$ cat src/rtl/bnn_img_loader_if.sv
// ============================================================================
// Module      : bnn_img_loader_if
// Description : Byte-stream, wrapper and host-result signals of the BNN image
//               loader. The master modport is the loader side.
// Revision    : 1.0 - initial release
// ============================================================================
`default_nettype none

interface bnn_img_loader_if #(
   parameter int IMG_BITS = 900,
   parameter int BYTE_W   = 8
);
   logic [BYTE_W-1:0]   rx_data;
   logic                rx_valid;
   logic                rx_ready;
   logic                host_clear;
   logic [IMG_BITS-1:0] img_out;
   logic                img_buffer_full;
   logic                bnn_enable;
   logic                bnn_clear;
   logic [3:0]          result_in;
   logic                result_ready_in;
   logic [3:0]          result_out;
   logic                result_valid;
   logic                result_ack;
   logic                err;
   logic [6:0]          byte_count;

   modport master (
      input  rx_data, rx_valid, host_clear, result_in, result_ready_in, result_ack,
      output rx_ready, img_out, img_buffer_full, bnn_enable, bnn_clear,
             result_out, result_valid, err, byte_count
   );

   modport slave (
      output rx_data, rx_valid, host_clear, result_in, result_ready_in, result_ack,
      input  rx_ready, img_out, img_buffer_full, bnn_enable, bnn_clear,
             result_out, result_valid, err, byte_count
   );
endinterface

`default_nettype wire

$ cat src/rtl/bnn_img_loader.sv
// ============================================================================
// Module      : bnn_img_loader
// Description : Assembles a binary image from a byte stream, runs one BNN
//               inference and hands the class to the host via valid/ack.
//               Optional macro BNN_IMG_CHECKSUM_EN adds a trailing XOR byte.
// Revision    : 1.0 - initial release
// ============================================================================
`default_nettype none

module bnn_img_loader #(
   parameter int IMG_BITS       = 900,
   parameter int BYTE_W         = 8,
   parameter int N_BYTES        = (IMG_BITS + BYTE_W - 1) / BYTE_W,
   parameter int TIMEOUT_CYCLES = 4096
) (
   input  wire logic         clk,
   input  wire logic         rst_n,
   bnn_img_loader_if.master  bus
);

`ifdef BNN_IMG_CHECKSUM_EN
   localparam int N_LOAD = N_BYTES + 1;
`else
   localparam int N_LOAD = N_BYTES;
`endif
   localparam int TMR_W = $clog2(TIMEOUT_CYCLES);

   localparam logic [1:0] S_LOAD   = 2'd0;
   localparam logic [1:0] S_INFER  = 2'd1;
   localparam logic [1:0] S_REPORT = 2'd2;
   localparam logic [1:0] S_CLEAR  = 2'd3;

   logic [1:0]          r_state;
   logic [1:0]          w_next;
   logic [6:0]          r_byte_count;
   logic [TMR_W-1:0]    r_timer;
   logic [3:0]          r_result;
   logic                r_err;
   logic [IMG_BITS-1:0] w_img;
   logic                w_xfer;
   logic                w_last;
   logic                w_timeout;
   logic                w_flush;
   logic                w_infer_live;
`ifdef BNN_IMG_CHECKSUM_EN
   logic [BYTE_W-1:0]   r_xor;
   logic                w_sum_ok;
`endif

   // A byte arriving together with host_clear is dropped.
   assign w_xfer       = (r_state == S_LOAD) && bus.rx_valid && !bus.host_clear;
   assign w_last       = (r_byte_count == 7'(N_LOAD - 1));
   assign w_timeout    = (r_timer == TMR_W'(TIMEOUT_CYCLES - 1));
   assign w_flush      = (r_state == S_CLEAR);
   assign w_infer_live = (r_state == S_INFER) && !bus.host_clear;
`ifdef BNN_IMG_CHECKSUM_EN
   assign w_sum_ok     = (bus.rx_data == r_xor);
`endif

   always_ff @(posedge clk or negedge rst_n) begin
      if (!rst_n) begin
         r_state <= S_LOAD;
      end else begin
         r_state <= w_next;
      end
   end

   always_comb begin
      w_next = r_state;
      case (r_state)
         S_LOAD: begin
            if (w_xfer && w_last) begin
`ifdef BNN_IMG_CHECKSUM_EN
               w_next = w_sum_ok ? S_INFER : S_REPORT;
`else
               w_next = S_INFER;
`endif
            end
         end
         S_INFER: begin
            if (bus.result_ready_in || w_timeout) begin
               w_next = S_REPORT;
            end
         end
         S_REPORT: begin
            if (bus.result_ack) begin
               w_next = S_CLEAR;
            end
         end
         S_CLEAR: begin
            w_next = S_LOAD;
         end
         default: begin
            w_next = S_LOAD;
         end
      endcase
      if (bus.host_clear) begin
         w_next = S_CLEAR;
      end
   end

   always_comb begin
      bus.rx_ready        = 1'b0;
      bus.img_buffer_full = 1'b0;
      bus.bnn_enable      = 1'b0;
      bus.result_valid    = 1'b0;
      bus.bnn_clear       = 1'b0;
      case (r_state)
         S_LOAD:   bus.rx_ready = 1'b1;
         S_INFER: begin
            bus.img_buffer_full = 1'b1;
            bus.bnn_enable      = 1'b1;
         end
         S_REPORT: bus.result_valid = 1'b1;
         S_CLEAR:  bus.bnn_clear    = 1'b1;
         default:  bus.rx_ready     = 1'b0;
      endcase
   end

   always_ff @(posedge clk or negedge rst_n) begin
      if (!rst_n) begin
         r_byte_count <= '0;
         r_timer      <= '0;
`ifdef BNN_IMG_CHECKSUM_EN
         r_xor        <= '0;
`endif
      end else if (w_flush) begin
         r_byte_count <= '0;
         r_timer      <= '0;
`ifdef BNN_IMG_CHECKSUM_EN
         r_xor        <= '0;
`endif
      end else begin
         if (w_xfer) begin
            r_byte_count <= r_byte_count + 7'd1;
`ifdef BNN_IMG_CHECKSUM_EN
            r_xor        <= r_xor ^ bus.rx_data;
`endif
         end
         if (w_infer_live) begin
            r_timer <= r_timer + 1'b1;
         end
      end
   end

   // Result wins over a timeout in the same cycle; both survive CLEAR.
   always_ff @(posedge clk or negedge rst_n) begin
      if (!rst_n) begin
         r_result <= '0;
         r_err    <= 1'b0;
      end else begin
         if (w_infer_live) begin
            if (bus.result_ready_in) begin
               r_result <= bus.result_in;
               r_err    <= 1'b0;
            end else if (w_timeout) begin
               r_result <= 4'hF;
               r_err    <= 1'b1;
            end
         end
`ifdef BNN_IMG_CHECKSUM_EN
         if (w_xfer && w_last && !w_sum_ok) begin
            r_result <= 4'hE;
            r_err    <= 1'b1;
         end
`endif
      end
   end

   // One register slice per byte; the last slice keeps only the bits that fit.
   generate
      for (genvar b = 0; b < N_BYTES; b++) begin : g_byte
         localparam int LO = b * BYTE_W;
         localparam int W  = ((IMG_BITS - LO) < BYTE_W) ? (IMG_BITS - LO) : BYTE_W;
         logic [W-1:0] r_seg;

         always_ff @(posedge clk or negedge rst_n) begin
            if (!rst_n) begin
               r_seg <= '0;
            end else if (w_flush) begin
               r_seg <= '0;
            end else if (w_xfer && (r_byte_count == 7'(b))) begin
               r_seg <= bus.rx_data[W-1:0];
            end
         end

         assign w_img[LO +: W] = r_seg;
      end
   endgenerate

   assign bus.img_out    = w_img;
   assign bus.result_out = r_result;
   assign bus.err        = r_err;
   assign bus.byte_count = r_byte_count;

endmodule

`default_nettype wire

$ cat src/flat_wrapper.sv
// flat-port wrapper written by rule: the top's interface ports become plain ports
module bnn_img_loader_flat 
#(
   parameter int IMG_BITS       = 900,
   parameter int BYTE_W         = 8,
   parameter int N_BYTES        = (IMG_BITS + BYTE_W - 1) / BYTE_W,
   parameter int TIMEOUT_CYCLES = 4096
)
  (clk, rst_n, bus_rx_data, bus_rx_valid, bus_host_clear, bus_result_in, bus_result_ready_in, bus_result_ack, bus_rx_ready, bus_img_out, bus_img_buffer_full, bus_bnn_enable, bus_bnn_clear, bus_result_out, bus_result_valid, bus_err, bus_byte_count);
  bnn_img_loader_if #(.IMG_BITS(IMG_BITS), .BYTE_W(BYTE_W)) bus_i ();
  input  wire logic clk;
  input  wire logic rst_n;
  input wire logic [$bits(bus_i.rx_data)-1:0] bus_rx_data;
  input wire logic [$bits(bus_i.rx_valid)-1:0] bus_rx_valid;
  input wire logic [$bits(bus_i.host_clear)-1:0] bus_host_clear;
  input wire logic [$bits(bus_i.result_in)-1:0] bus_result_in;
  input wire logic [$bits(bus_i.result_ready_in)-1:0] bus_result_ready_in;
  input wire logic [$bits(bus_i.result_ack)-1:0] bus_result_ack;
  output wire logic [$bits(bus_i.rx_ready)-1:0] bus_rx_ready;
  output wire logic [$bits(bus_i.img_out)-1:0] bus_img_out;
  output wire logic [$bits(bus_i.img_buffer_full)-1:0] bus_img_buffer_full;
  output wire logic [$bits(bus_i.bnn_enable)-1:0] bus_bnn_enable;
  output wire logic [$bits(bus_i.bnn_clear)-1:0] bus_bnn_clear;
  output wire logic [$bits(bus_i.result_out)-1:0] bus_result_out;
  output wire logic [$bits(bus_i.result_valid)-1:0] bus_result_valid;
  output wire logic [$bits(bus_i.err)-1:0] bus_err;
  output wire logic [$bits(bus_i.byte_count)-1:0] bus_byte_count;
  assign bus_i.rx_data = bus_rx_data;
  assign bus_i.rx_valid = bus_rx_valid;
  assign bus_i.host_clear = bus_host_clear;
  assign bus_i.result_in = bus_result_in;
  assign bus_i.result_ready_in = bus_result_ready_in;
  assign bus_i.result_ack = bus_result_ack;
  assign bus_rx_ready = bus_i.rx_ready;
  assign bus_img_out = bus_i.img_out;
  assign bus_img_buffer_full = bus_i.img_buffer_full;
  assign bus_bnn_enable = bus_i.bnn_enable;
  assign bus_bnn_clear = bus_i.bnn_clear;
  assign bus_result_out = bus_i.result_out;
  assign bus_result_valid = bus_i.result_valid;
  assign bus_err = bus_i.err;
  assign bus_byte_count = bus_i.byte_count;
  bnn_img_loader #(.IMG_BITS(IMG_BITS), .BYTE_W(BYTE_W), .N_BYTES(N_BYTES), .TIMEOUT_CYCLES(TIMEOUT_CYCLES)) u_core (.clk(clk), .rst_n(rst_n), .bus(bus_i));
endmodule
$ cat config.mk
export PLATFORM = ihp-sg13g2
export DESIGN_NAME = bnn_img_loader_flat
export DESIGN_NICKNAME = d
export VERILOG_FILES = /design/src/rtl/bnn_img_loader_if.sv /design/src/rtl/bnn_img_loader.sv /design/src/flat_wrapper.sv
export SDC_FILE = /design/constraint.sdc
export NUM_CORES = 1
export LEC_CHECK = 0
export BUFFER_PORTS_ARGS = -buffer_cell sg13g2_buf_2
export CAP_MARGIN = 25
export CELL_PAD_IN_SITES_DETAIL_PLACEMENT = 2
export CELL_PAD_IN_SITES_GLOBAL_PLACEMENT = 2
export CORE_UTILIZATION = 30
export CTS_CLUSTER_SIZE = 7
export DETAILED_ROUTE_END_ITERATION = 7
export HOLD_SLACK_MARGIN = 0.02
export PLACE_DENSITY_LB_ADDON = 0.1
export RECOVER_POWER = 50
export SLEW_MARGIN = 5
export SYNTH_ARGS = -nofsm -noshare
export SYNTH_HDL_FRONTEND = slang
export SYNTH_SLANG_ARGS = --single-unit
$ cat constraint.sdc
create_clock -name clk -period 4.03 [get_ports clk]
set_input_delay 0.2015 -clock clk [delete_from_list [all_inputs] [get_ports clk]]
set_output_delay 0.2015 -clock clk [all_outputs]
set_load 0.01 [all_outputs]
==> results of run 1 <==
-- layout make-up --
type / instances / area, µm² / share of cell area (%)
sequential: 926 / 45360 / 52.17
timing repair buffer: 1470 / 10870 / 12.50
multi-input combinational: 1951 / 22120 / 25.44
inverter: 14 / 79.83 / 0.09181
clock buffer: 188 / 8528 / 9.807
-- power breakdown --
group | switching, mW | total [mW] | internal [mW]
combinational | 1.79 | 3.09 | 1.31
clock | 3.18 | 9.97 | 6.78
sequential | 0.594 | 14.9 | 14.3
total | 5.56 | 28.0 | 22.4
-- per-layer routing --
metal,share of wire [%],up-vias,routed length [µm],track usage (%)
Metal1,-,14530,-,-
Metal3,52,193,128300,21.06
Metal2,47,14750,114200,23.47
Metal5,0,-,0,0
Metal4,0.88,0,2163,0.04625
-- tightest hold or removal path, stage by stage --
cell and delay (ns):
buf_2 0.08, nor2b_1 0.17, nand2_1 0.09, o21ai_1 0.06
-- worst max path at each step --
stage | to | slack (ns) | depth (start not counted)
floorplan | u_core.g_byte[29].r_seg[0]$_DFFE_PN0P_ | 2.71 | 9
global placement | u_core.g_byte[2].r_seg[4]$_DFFE_PN0P_ | 1.61 | 9
detailed placement | u_core.g_byte[18].r_seg[0]$_DFFE_PN0P_ | 1.53 | 9
CTS | u_core.g_byte[44].r_seg[1]$_DFFE_PN0P_ | 1.57 | 7
global route | u_core.g_byte[90].r_seg[3]$_DFFE_PN0P_ | 1.43 | 7
finish | u_core.g_byte[18].r_seg[0]$_DFFE_PN0P_ | 1.61 | 10
-- synth_stat cells (7+ instances only) --
master    number
buf_4        117
mux2_1       532
and2_1        90
a21oi_2       14
nand3_1      385
a21oi_1       48
buf_2        153
a21o_1         9
nor2_1        29
buf_1        122
o21ai_1      396
inv_1         12
buf_8         20
nand2_1      380
dfrbpq_1     926
nor4_2         7
nor3_1         8
-- timing repair --
item / CTS / global route
resized for setup: 0 / 0
hold buffers: 15 / 0
hold endpoints to repair: 25 / 0
-- cell families after synthesis --
family | count (synthesis)
buffers and inverters | 428
AND/OR/NAND/NOR | 940
multiplexers | 532
XOR/XNOR | 10
AO/OA/AOI/OAI | 469
flip-flops | 926
-- registers in the layout (all words and copies together), names as in the netlist --
signal / count
u_core.g_byte.r_seg: 900
u_core.r_timer: 12
u_core.bus.byte_count: 7
u_core.bus.result_out: 4
u_core.r_state: 2
u_core.bus.err: 1
-- stage by stage --
step / instances / instance area, µm² / worst slack [ns]
CTS: 4549 / 88650 / 1.567
global route: 4549 / 86960 / 1.431
detailed placement: 4346 / 79870 / 1.533
floorplan: 3305 / 72100 / 2.710
global placement: 4346 / 79870 / 1.607
finish: 4549 / 86960 / 1.613
==> impl_metrics.json, run 1 <==
{
  "diodes": 0,
  "p_total_mw": 27.96,
  "maxCapViolCount": 0,
  "syn_avg_cell_area_um2": 21.81,
  "synthMuxAreaShare_pct": 13.39,
  "dp_hpwl_um": 194700,
  "root_buffer": "buf_16",
  "fmax_ghz": 0.4137,
  "min_path_type": "in -> reg",
  "netlist_top_cells_area": "dfrbpq_1 (63%), mux2_1 (13%), o21ai_1 (5.0%)",
  "clk_pin_slew_worst_paths_ns": 0.02,
  "ys_seq_area_share_pct": 62.92,
  "cts_tree": "built",
  "worstReg2RegEnd": "u_core.g_byte[109].r_seg[6]$_DFFE_PN0P_",
  "vias": 29480,
  "wl_per_cell_um": 53.77,
  "syn_area_um2": 72100,
  "grt_use_total_pct": 11.13,
  "cts_num_sinks": 926,
  "status": "finished, violations left",
  "violations": "max-fanout violations",
  "required_ns": 4.32,
  "grt_max_degree": 17,
  "setup_violations": 0,
  "ir_drop_v": 0.006016,
  "crit_buf_inv": 6,
  "r2r_slack_ns": 1.69,
  "yosys_register_bits": 926,
  "path_cells": "dlygate4sd3_1, buf_2, nand2b_1, nor4_2, buf_1, buf_1, buf_1, buf_1, and2_1, o21ai_1",
  "grt_pass1_wl_um": 331800,
  "worstHoldStart": "bus_rx_valid",
  "netlist_instances": 3305,
  "fanout_violations": 1,
  "antenna_found_initial": 2,
  "cp_top_family": "buffers and inverters",
  "reg2reg_from": "u_core.r_state[0]$_DFFE_PN0P_",
  "crit_start": "bus_host_clear",
  "skew_ns": 0.01454,
  "rr_worst_depth": 7,
  "start_kind": "input pin",
  "path_common_cell": "buf_1",
  "final_cell_mix": "buf_1 (1424), dfrbpq_1 (926), mux2_1 (532)",
  "max_stage_delay_ns": 0.40,
  "relSlewSlack_pct": 54.94,
  "io_buffers": 934,
  "cts_buffers": 182,
  "tap_cells": 0,
  "cts_buffer_depth": 4,
  "die-height_um": 525.2,
  "cts_setup_buffers": 0,
  "crit_type": "in -> reg",
  "yosysTopAreaCell": "dfrbpq_1",
  "firstDrtPassIters": 4,
  "finalHoldViolations": 0,
  "dieArea_um2": 275900,
  "fin_nets": 4563,
  "finalCritPeriodShare_pct": 59.99,
  "grt_pass1_vias": 33930,
  "synth_simple_gate_area_share_pct": 11.03,
  "synth-compound-area-share_pct": 6.057,
  "hold_ws_ns": 0.2295,
  "power.density_nw_per_um2": 321.6,
  "end_kind": "register",
  "rows": 129,
  "critPathArrivalTime_ns": 2.71,
  "layout_commonest_cell": "buf_1",
  "synth_xor_area_share_pct": 0.2013,
  "synth_comb_area_leader": "multiplexers",
  "layout-drive-gt1-share_pct": 5.474,
  "drtIter0Drc": 1278,
  "ys.flop_type": "dfrbpq_1",
  "hold_path_end": "u_core.bus.byte_count[0]$_DFFE_PN0P_",
  "viasPerCell": 6.479,
  "postSynthNetCount": 3323,
  "crit_slowest_cell": "dlygate4sd3_1",
  "gp_congestion": 0.5925,
  "holdPathStages": 4,
  "syn2layout_area_growth_pct": 20.61,
  "core_area_um2": 238700,
  "fin_crit_ns": 2.417,
  "htree_levels": 5,
  "leakage_nw": 9935,
  "yosysTopAreaCellShare_pct": 62.92,
  "drc_errors": 0,
  "overflow": 0,
  "fill_cells": 15620,
  "final_max_slew_viol_count": 0,
  "antenna_left": 0,
  "rsz0062_at_grt": "no",
  "die_x_um": 525.2,
  "io_pins": 935,
  "tightest_slew_ns": 1.130,
  "ys.warnings.count": 1,
  "crit_fanout": 8,
  "routed_wirelength_um": 244600,
  "clkLatencyLatePin_ns": 0.43,
  "initial_core_util_pct": 30.20,
  "fin_util_pct": 36.42,
  "fin_setup_tns_ns": 0,
  "synthDistinctLibCells": 34
}
No activity file was read; power rests on OpenSTA's default activity.
==> run 2, diff against run 1 <==
Clock period 4.03 ns to 2.4 ns, I/O delays scaled along.
==> run 2 against run 1 <==
  * The run still ends with max-fanout violations unresolved
  * Highest routed layer is now Metal5
  * Combinational power grew 70%
  * Flip-flop and latch count is the same
  * Count of clock-buffer cells in the layout is the same
==> impl_metrics.json, run 2 (synthesis gave the netlist of run 1 again) <==
{
  "rsz0062_at_grt": "no",
  "cts_setup_buffers": 0,
  "placedCellCount": 4453,
  "layout_commonest_cell": "buf_1",
  "skew_ns": 0.01578,
  "status": "finished, violations left",
  "maxCapViolCount": 0,
  "setup_violations": 0,
  "dieArea_um2": 275900,
  "final_cell_mix": "buf_1 (1401), dfrbpq_1 (926), mux2_1 (532)",
  "vias": 29810,
  "r2r_slack_ns": 0.34,
  "start_kind": "register",
  "required_ns": 2.68,
  "drc_errors": 0,
  "die_x_um": 525.2,
  "end_kind": "register",
  "overflow": 0,
  "initial_core_util_pct": 30.20,
  "largest_reg_flops": 900,
  "leakage_nw": 9876,
  "antenna_found_initial": 1,
  "io_pins": 935,
  "cts_buffer_depth": 4,
  "crit_buf_inv": 7,
  "seq_area_um2": 45360,
  "root_buffer": "buf_16",
  "viasPerCell": 6.392,
  "fin_crit_ns": 2.059,
  "tap_cells": 0,
  "fin_util_pct": 36.98,
  "power.density_nw_per_um2": 532.7,
  "wl_per_cell_um": 52.73,
  "p_total_mw": 47.03,
  "ir_drop_v": 0.007636,
  "grt_max_degree": 17,
  "cts_buffers": 182,
  "antenna_left": 0,
  "fin_nets": 4678,
  "grt_pass1_wl_um": 334400,
  "drtIter0Drc": 1181,
  "max_stage_delay_ns": 0.24,
  "critPathArrivalTime_ns": 2.34,
  "path_common_cell": "buf_1",
  "rr_worst_depth": 10,
  "crit_type": "reg -> reg",
  "grt_use_total_pct": 11.20,
  "path_cells": "nand2_1, buf_1, buf_1, buf_1, buf_1, buf_1, buf_1, buf_1, nand2_1, o21ai_1",
  "crit_slowest_cell": "dfrbpq_1",
  "cp.depth": 10,
  "relSlewSlack_pct": 69.58,
  "finalCritPeriodShare_pct": 85.81,
  "die-height_um": 525.2,
  "syn2layout_area_growth_pct": 22.45,
  "clk_pin_slew_worst_paths_ns": 0.03,
  "place_ws_ns": 0.3018,
  "clkLatencyLatePin_ns": 0.43,
  "final_max_slew_viol_count": 0,
  "io_buffers": 934,
  "cp_top_family": "buffers and inverters",
  "firstDrtPassIters": 4,
  "min_path_type": "reg -> reg",
  "worstReg2RegEnd": "u_core.g_byte[35].r_seg[7]$_DFFE_PN0P_",
  "core_area_um2": 238700,
  "worstHoldStart": "u_core.g_byte[23].r_seg[3]$_DFFE_PN0P_",
  "violations": "max-fanout violations",
  "fin_setup_tns_ns": 0,
  "holdPathStages": 2,
  "final_cell_area_um2": 88280,
  "dp_hpwl_um": 196300,
  "finalWorstSetupSlack_ns": 0.3406,
  "fanout_violations": 1,
  "tightest_slew_ns": 0.7628,
  "finalHoldViolations": 0,
  "rows": 129,
  "multi_input_area_um2": 22120,
  "grt_pass1_vias": 34270,
  "fmax_ghz": 0.4856,
  "crit_fanout": 8,
  "routed_wirelength_um": 245900,
  "fill_cells": 15560,
  "gp_congestion": 0.5928,
  "hold_path_end": "u_core.g_byte[23].r_seg[3]$_DFFE_PN0P_",
  "htree_levels": 5,
  "layout-drive-gt1-share_pct": 8.126,
  "place_area_um2": 81030,
  "cts_num_sinks": 926,
  "fin_cells": 4664,
  "largest-register": "u_core.g_byte.r_seg",
  "hold_ws_ns": 0.2892,
  "diodes": 0,
  "cts_tree": "built",
  "reg2reg_from": "u_core.r_state[0]$_DFFE_PN0P_"
}
run 2: how the worst max path moves through the flow:
stage	startpoint	to	slack, ns
after global placement	u_core.r_state[0]$_DFFE_PN0P_	u_core.g_byte[21].r_seg[2]$_DFFE_PN0P_	0.33
after global routing	u_core.r_state[0]$_DFFE_PN0P_	u_core.g_byte[35].r_seg[7]$_DFFE_PN0P_	0.15
after CTS	u_core.r_state[0]$_DFFE_PN0P_	u_core.g_byte[40].r_seg[2]$_DFFE_PN0P_	0.29
final	u_core.r_state[0]$_DFFE_PN0P_	u_core.g_byte[35].r_seg[7]$_DFFE_PN0P_	0.34
after detailed placement	u_core.r_state[0]$_DFFE_PN0P_	u_core.g_byte[38].r_seg[2]$_DFFE_PN0P_	0.30
after floorplan	u_core.r_state[1]$_DFFE_PN0P_	u_core.g_byte[29].r_seg[0]$_DFFE_PN0P_	1.08
run 2: area by class of cell:
cell class	count	share of cell area, %
repair buffers	1585	13.81
clock buffers	188	9.660
flip-flops and latches	926	51.39
multi-input cells	1951	25.06
inverters	14	0.09043
run 2: per-layer routing:
layer	up-vias	global-route usage (%)	wire length [µm]
Metal5	-	0	2
Metal4	2	0.02835	1263
Metal3	163	21.18	129000
Metal2	14880	23.66	115700
Metal1	14770	-	-
run 2: what timing repair did:
item                      4_1_cts  5_1_grt
hold endpoints to repair       43        0
gates resized for setup         0        0
hold buffers                   23        0
run 2: worst register-to-register path: cells and delay by family (launching register included):
family          cells  stage delay [ns]
buf+inv             7             1.28
simple gates        2             0.29
flops               1             0.24
compound gates      1             0.11
run 2: power by group:
| group | internal (mW) | switching, mW |
|---|---|---|
| logic | 2.24 | 3.01 |
| registers | 24.0 | 1.02 |
| clock network | 11.4 | 5.35 |
| total | 37.6 | 9.37 |
==> run 3, diff against run 2 <==
Settings changed: ABC_AREA set to 1.
==> run 3 against run 2 <==
  * The flow still finishes with violations (max-fanout violations)
  * Power grew 49%
  * Core utilization shrank 0.54 points
  * Cell area shrank 5.5%
  * Count of clock-buffer cells in the layout is the same
  * Sequential power grew 38%
  * Critical path depth shrank 3
  * First-iteration DRC count grew 8.9%
  * Clock skew shrank 0.0044 ns
  * Worst setup slack lost 0.038 ns
  * Combinational power grew to 3.6 times the previous value
  * Sequential share of layout area grew 3.0 points
  * Synthesized cell count grew 3.0%
  * Critical endpoint is now u_core.g_byte[65].r_seg[4]$_DFFE_PN0P_
  * Largest power group unchanged
==> impl_metrics.json, run 3 <==
{
  "netlist_top_cells_area": "dfrbpq_1 (65%), a21oi_1 (8.5%), nor2_1 (7.1%)",
  "largest_reg_flops": 900,
  "leakage_nw": 9503,
  "syn2layout_area_growth_pct": 20.21,
  "path_cells": "nand2_2, buf_1, nand2_1, buf_8, buf_1, nand2b_1, o21ai_1",
  "die_x_um": 515.9,
  "fin_util_pct": 36.44,
  "ys.flop_type": "dfrbpq_1",
  "initial_core_util_pct": 30.32,
  "crit_fanout": 8,
  "diodes": 0,
  "cts_buffer_depth": 4,
  "yosysTopAreaCell": "dfrbpq_1",
  "start_kind": "register",
  "skew_ns": 0.01137,
  "core_area_um2": 228800,
  "yosysMostFrequentCell": "dfrbpq_1",
  "yosysTopAreaCellShare_pct": 65.39,
  "grt_max_degree": 17,
  "gp_congestion": 0.5939,
  "final_cell_mix": "buf_1 (1400), dfrbpq_1 (926), nor2_1 (678)",
  "antenna_found_initial": 2,
  "status": "finished, violations left",
  "netlist_instances": 3403,
  "die-height_um": 515.9,
  "tightest_slew_ns": 0.8038,
  "clkLatencyLatePin_ns": 0.42,
  "io_buffers": 934,
  "fmax_ghz": 0.4767,
  "layout_commonest_cell": "buf_1",
  "power.density_nw_per_um2": 841.5,
  "crit_slowest_cell": "nand2_1",
  "io_pins": 935,
  "end_kind": "register",
  "drc_errors": 0,
  "dp_hpwl_um": 188000,
  "ys_seq_area_share_pct": 65.39,
  "layout-drive-gt1-share_pct": 9.066,
  "required_ns": 2.68,
  "fill_cells": 15280,
  "overflow": 0,
  "drtIter0Drc": 1286,
  "min_path_type": "in -> reg",
  "maxCapViolCount": 0,
  "ir_drop_v": 0.01552,
  "path_common_cell": "buf_1",
  "fin_crit_ns": 2.098,
  "grt_pass1_wl_um": 317700,
  "yosys_register_bits": 926,
  "synthDistinctLibCells": 26,
  "wl_per_cell_um": 48.84,
  "firstDrtPassIters": 4,
  "fin_setup_tns_ns": 0,
  "antenna_left": 0,
  "violations": "max-fanout violations",
  "vias": 29900,
  "rows": 126,
  "cts_tree": "built",
  "largest-register": "u_core.g_byte.r_seg",
  "rsz0062_at_grt": "no",
  "synth_common_cells": "dfrbpq_1 (926), nor2_1 (678), a21oi_1 (649)",
  "grt_use_total_pct": 11.01,
  "root_buffer": "buf_16",
  "max_stage_delay_ns": 0.74,
  "dieArea_um2": 266100,
  "fanout_violations": 1,
  "routed_wirelength_um": 233800,
  "ys.warnings.count": 1,
  "postSynthNetCount": 3421,
  "syn_area_um2": 69380,
  "relSlewSlack_pct": 67.94,
  "tap_cells": 0,
  "critPathArrivalTime_ns": 2.38,
  "crit_type": "reg -> reg",
  "crit_buf_inv": 3,
  "grt_pass1_vias": 33040,
  "finalHoldViolations": 0,
  "cp_top_family": "simple AND/OR/NAND/NOR gates",
  "cts_buffers": 182,
  "clk_pin_slew_worst_paths_ns": 0.02,
  "final_max_slew_viol_count": 0,
  "finalCritPeriodShare_pct": 87.40,
  "htree_levels": 5,
  "fin_nets": 4801,
  "cts_num_sinks": 926,
  "syn_avg_cell_area_um2": 20.39,
  "viasPerCell": 6.246,
  "setup_violations": 0
}
## run 3: cell types whose count changed after synthesis, moves of 71 or more
| cell | delta |
|---|---|
| nand3_1 | -369 |
| mux2_1 | -532 |
| nand2_1 | -71 |
| a21oi_1 | +601 |
| buf_8 | +111 |
| nor2_1 | +649 |
| and2_1 | -88 |
| buf_2 | -112 |
| o21ai_1 | -102 |
## run 3: repair_timing
action,in CTS,in global routing
hold buffers,11,0
gates resized for setup,0,0
endpoints found under the hold margin,14,0
setup buffers,0,0
## run 3: worst paths after layout
check                                                      startpoint                                      to  slack [ns]  depth (start not counted)
worst min register to register  u_core.g_byte[6].r_seg[1]$_DFFE_PN0P_   u_core.g_byte[6].r_seg[1]$_DFFE_PN0P_        0.28                          2
max in group asynchronous                                       rst_n   u_core.g_byte[9].r_seg[6]$_DFFE_PN0P_        0.61                          7
worst max-delay path                    u_core.r_state[1]$_DFFE_PN0P_  u_core.g_byte[65].r_seg[4]$_DFFE_PN0P_        0.30                          7
worst max register to register          u_core.r_state[1]$_DFFE_PN0P_  u_core.g_byte[65].r_seg[4]$_DFFE_PN0P_        0.30                          7
worst min-delay path                                   bus_rx_data[6]  u_core.g_byte[55].r_seg[6]$_DFFE_PN0P_        0.15                          3
min in group asynchronous                                       rst_n  u_core.g_byte[44].r_seg[5]$_DFFE_PN0P_        0.34                          2
## run 3: logic make-up after synthesis
family / after synthesis / share of synthesized area [%]
AND/OR/NAND/NOR: 1111 / 12.18
AO/OA/AOI/OAI: 964 / 12.75
buffers and inverters: 402 / 9.674
flip-flops: 926 / 65.39
## run 3: layout make-up
type	count	area [µm²]	area share (%)
multi-input cells	2075	17300	20.74
flip-flops and latches	926	45360	54.39
inverters	37	235.9	0.2828
repair buffers	1561	11970	14.35
clock buffers	188	8528	10.23
## run 3: routing by layer
metal	routed length (µm)	GRT usage (%)	vias up
Metal2	120300	25.37	15000
Metal1	-	-	14730
Metal3	112300	19.13	163
Metal4	1225	0.003098	0
Metal5	0	0	-
## run 3: tightest hold or removal path, stage by stage
cell and delay [ns]:
buf_2 0.06, nand2_1 0.23, o21ai_1 0.12
## run 3: report_power, final
part | total (mW) | switching (mW) | internal [mW]
Sequential | 34.6 | 3.45 | 31.1
Clock | 16.8 | 5.37 | 11.4
Combinational | 18.9 | 12.9 | 5.92
Total | 70.2 | 21.7 | 48.4
## run 3: per-stage QoR
| stage | instances | area, µm² | worst slack (ns) | hold slack [ns] | total power, mW |
|---|---|---|---|---|---|
| 2_1_floorplan | 3403 | 69380 | 1.046 | 0.2017 | 45.13 |
| 3_3_place_gp | 4588 | 76320 | 0.2150 | 0.2780 | 54.99 |
| 6_report | 4787 | 83400 | 0.3024 | 0.1453 | 70.18 |
| 4_1_cts | 4787 | 85030 | 0.1720 | 0.05405 | 72.33 |
| 5_1_grt | 4787 | 83400 | 0.04940 | 0.04878 | 73.88 |
| 3_5_place_dp | 4588 | 76320 | 0.1712 | 0.2804 | 55.45 |
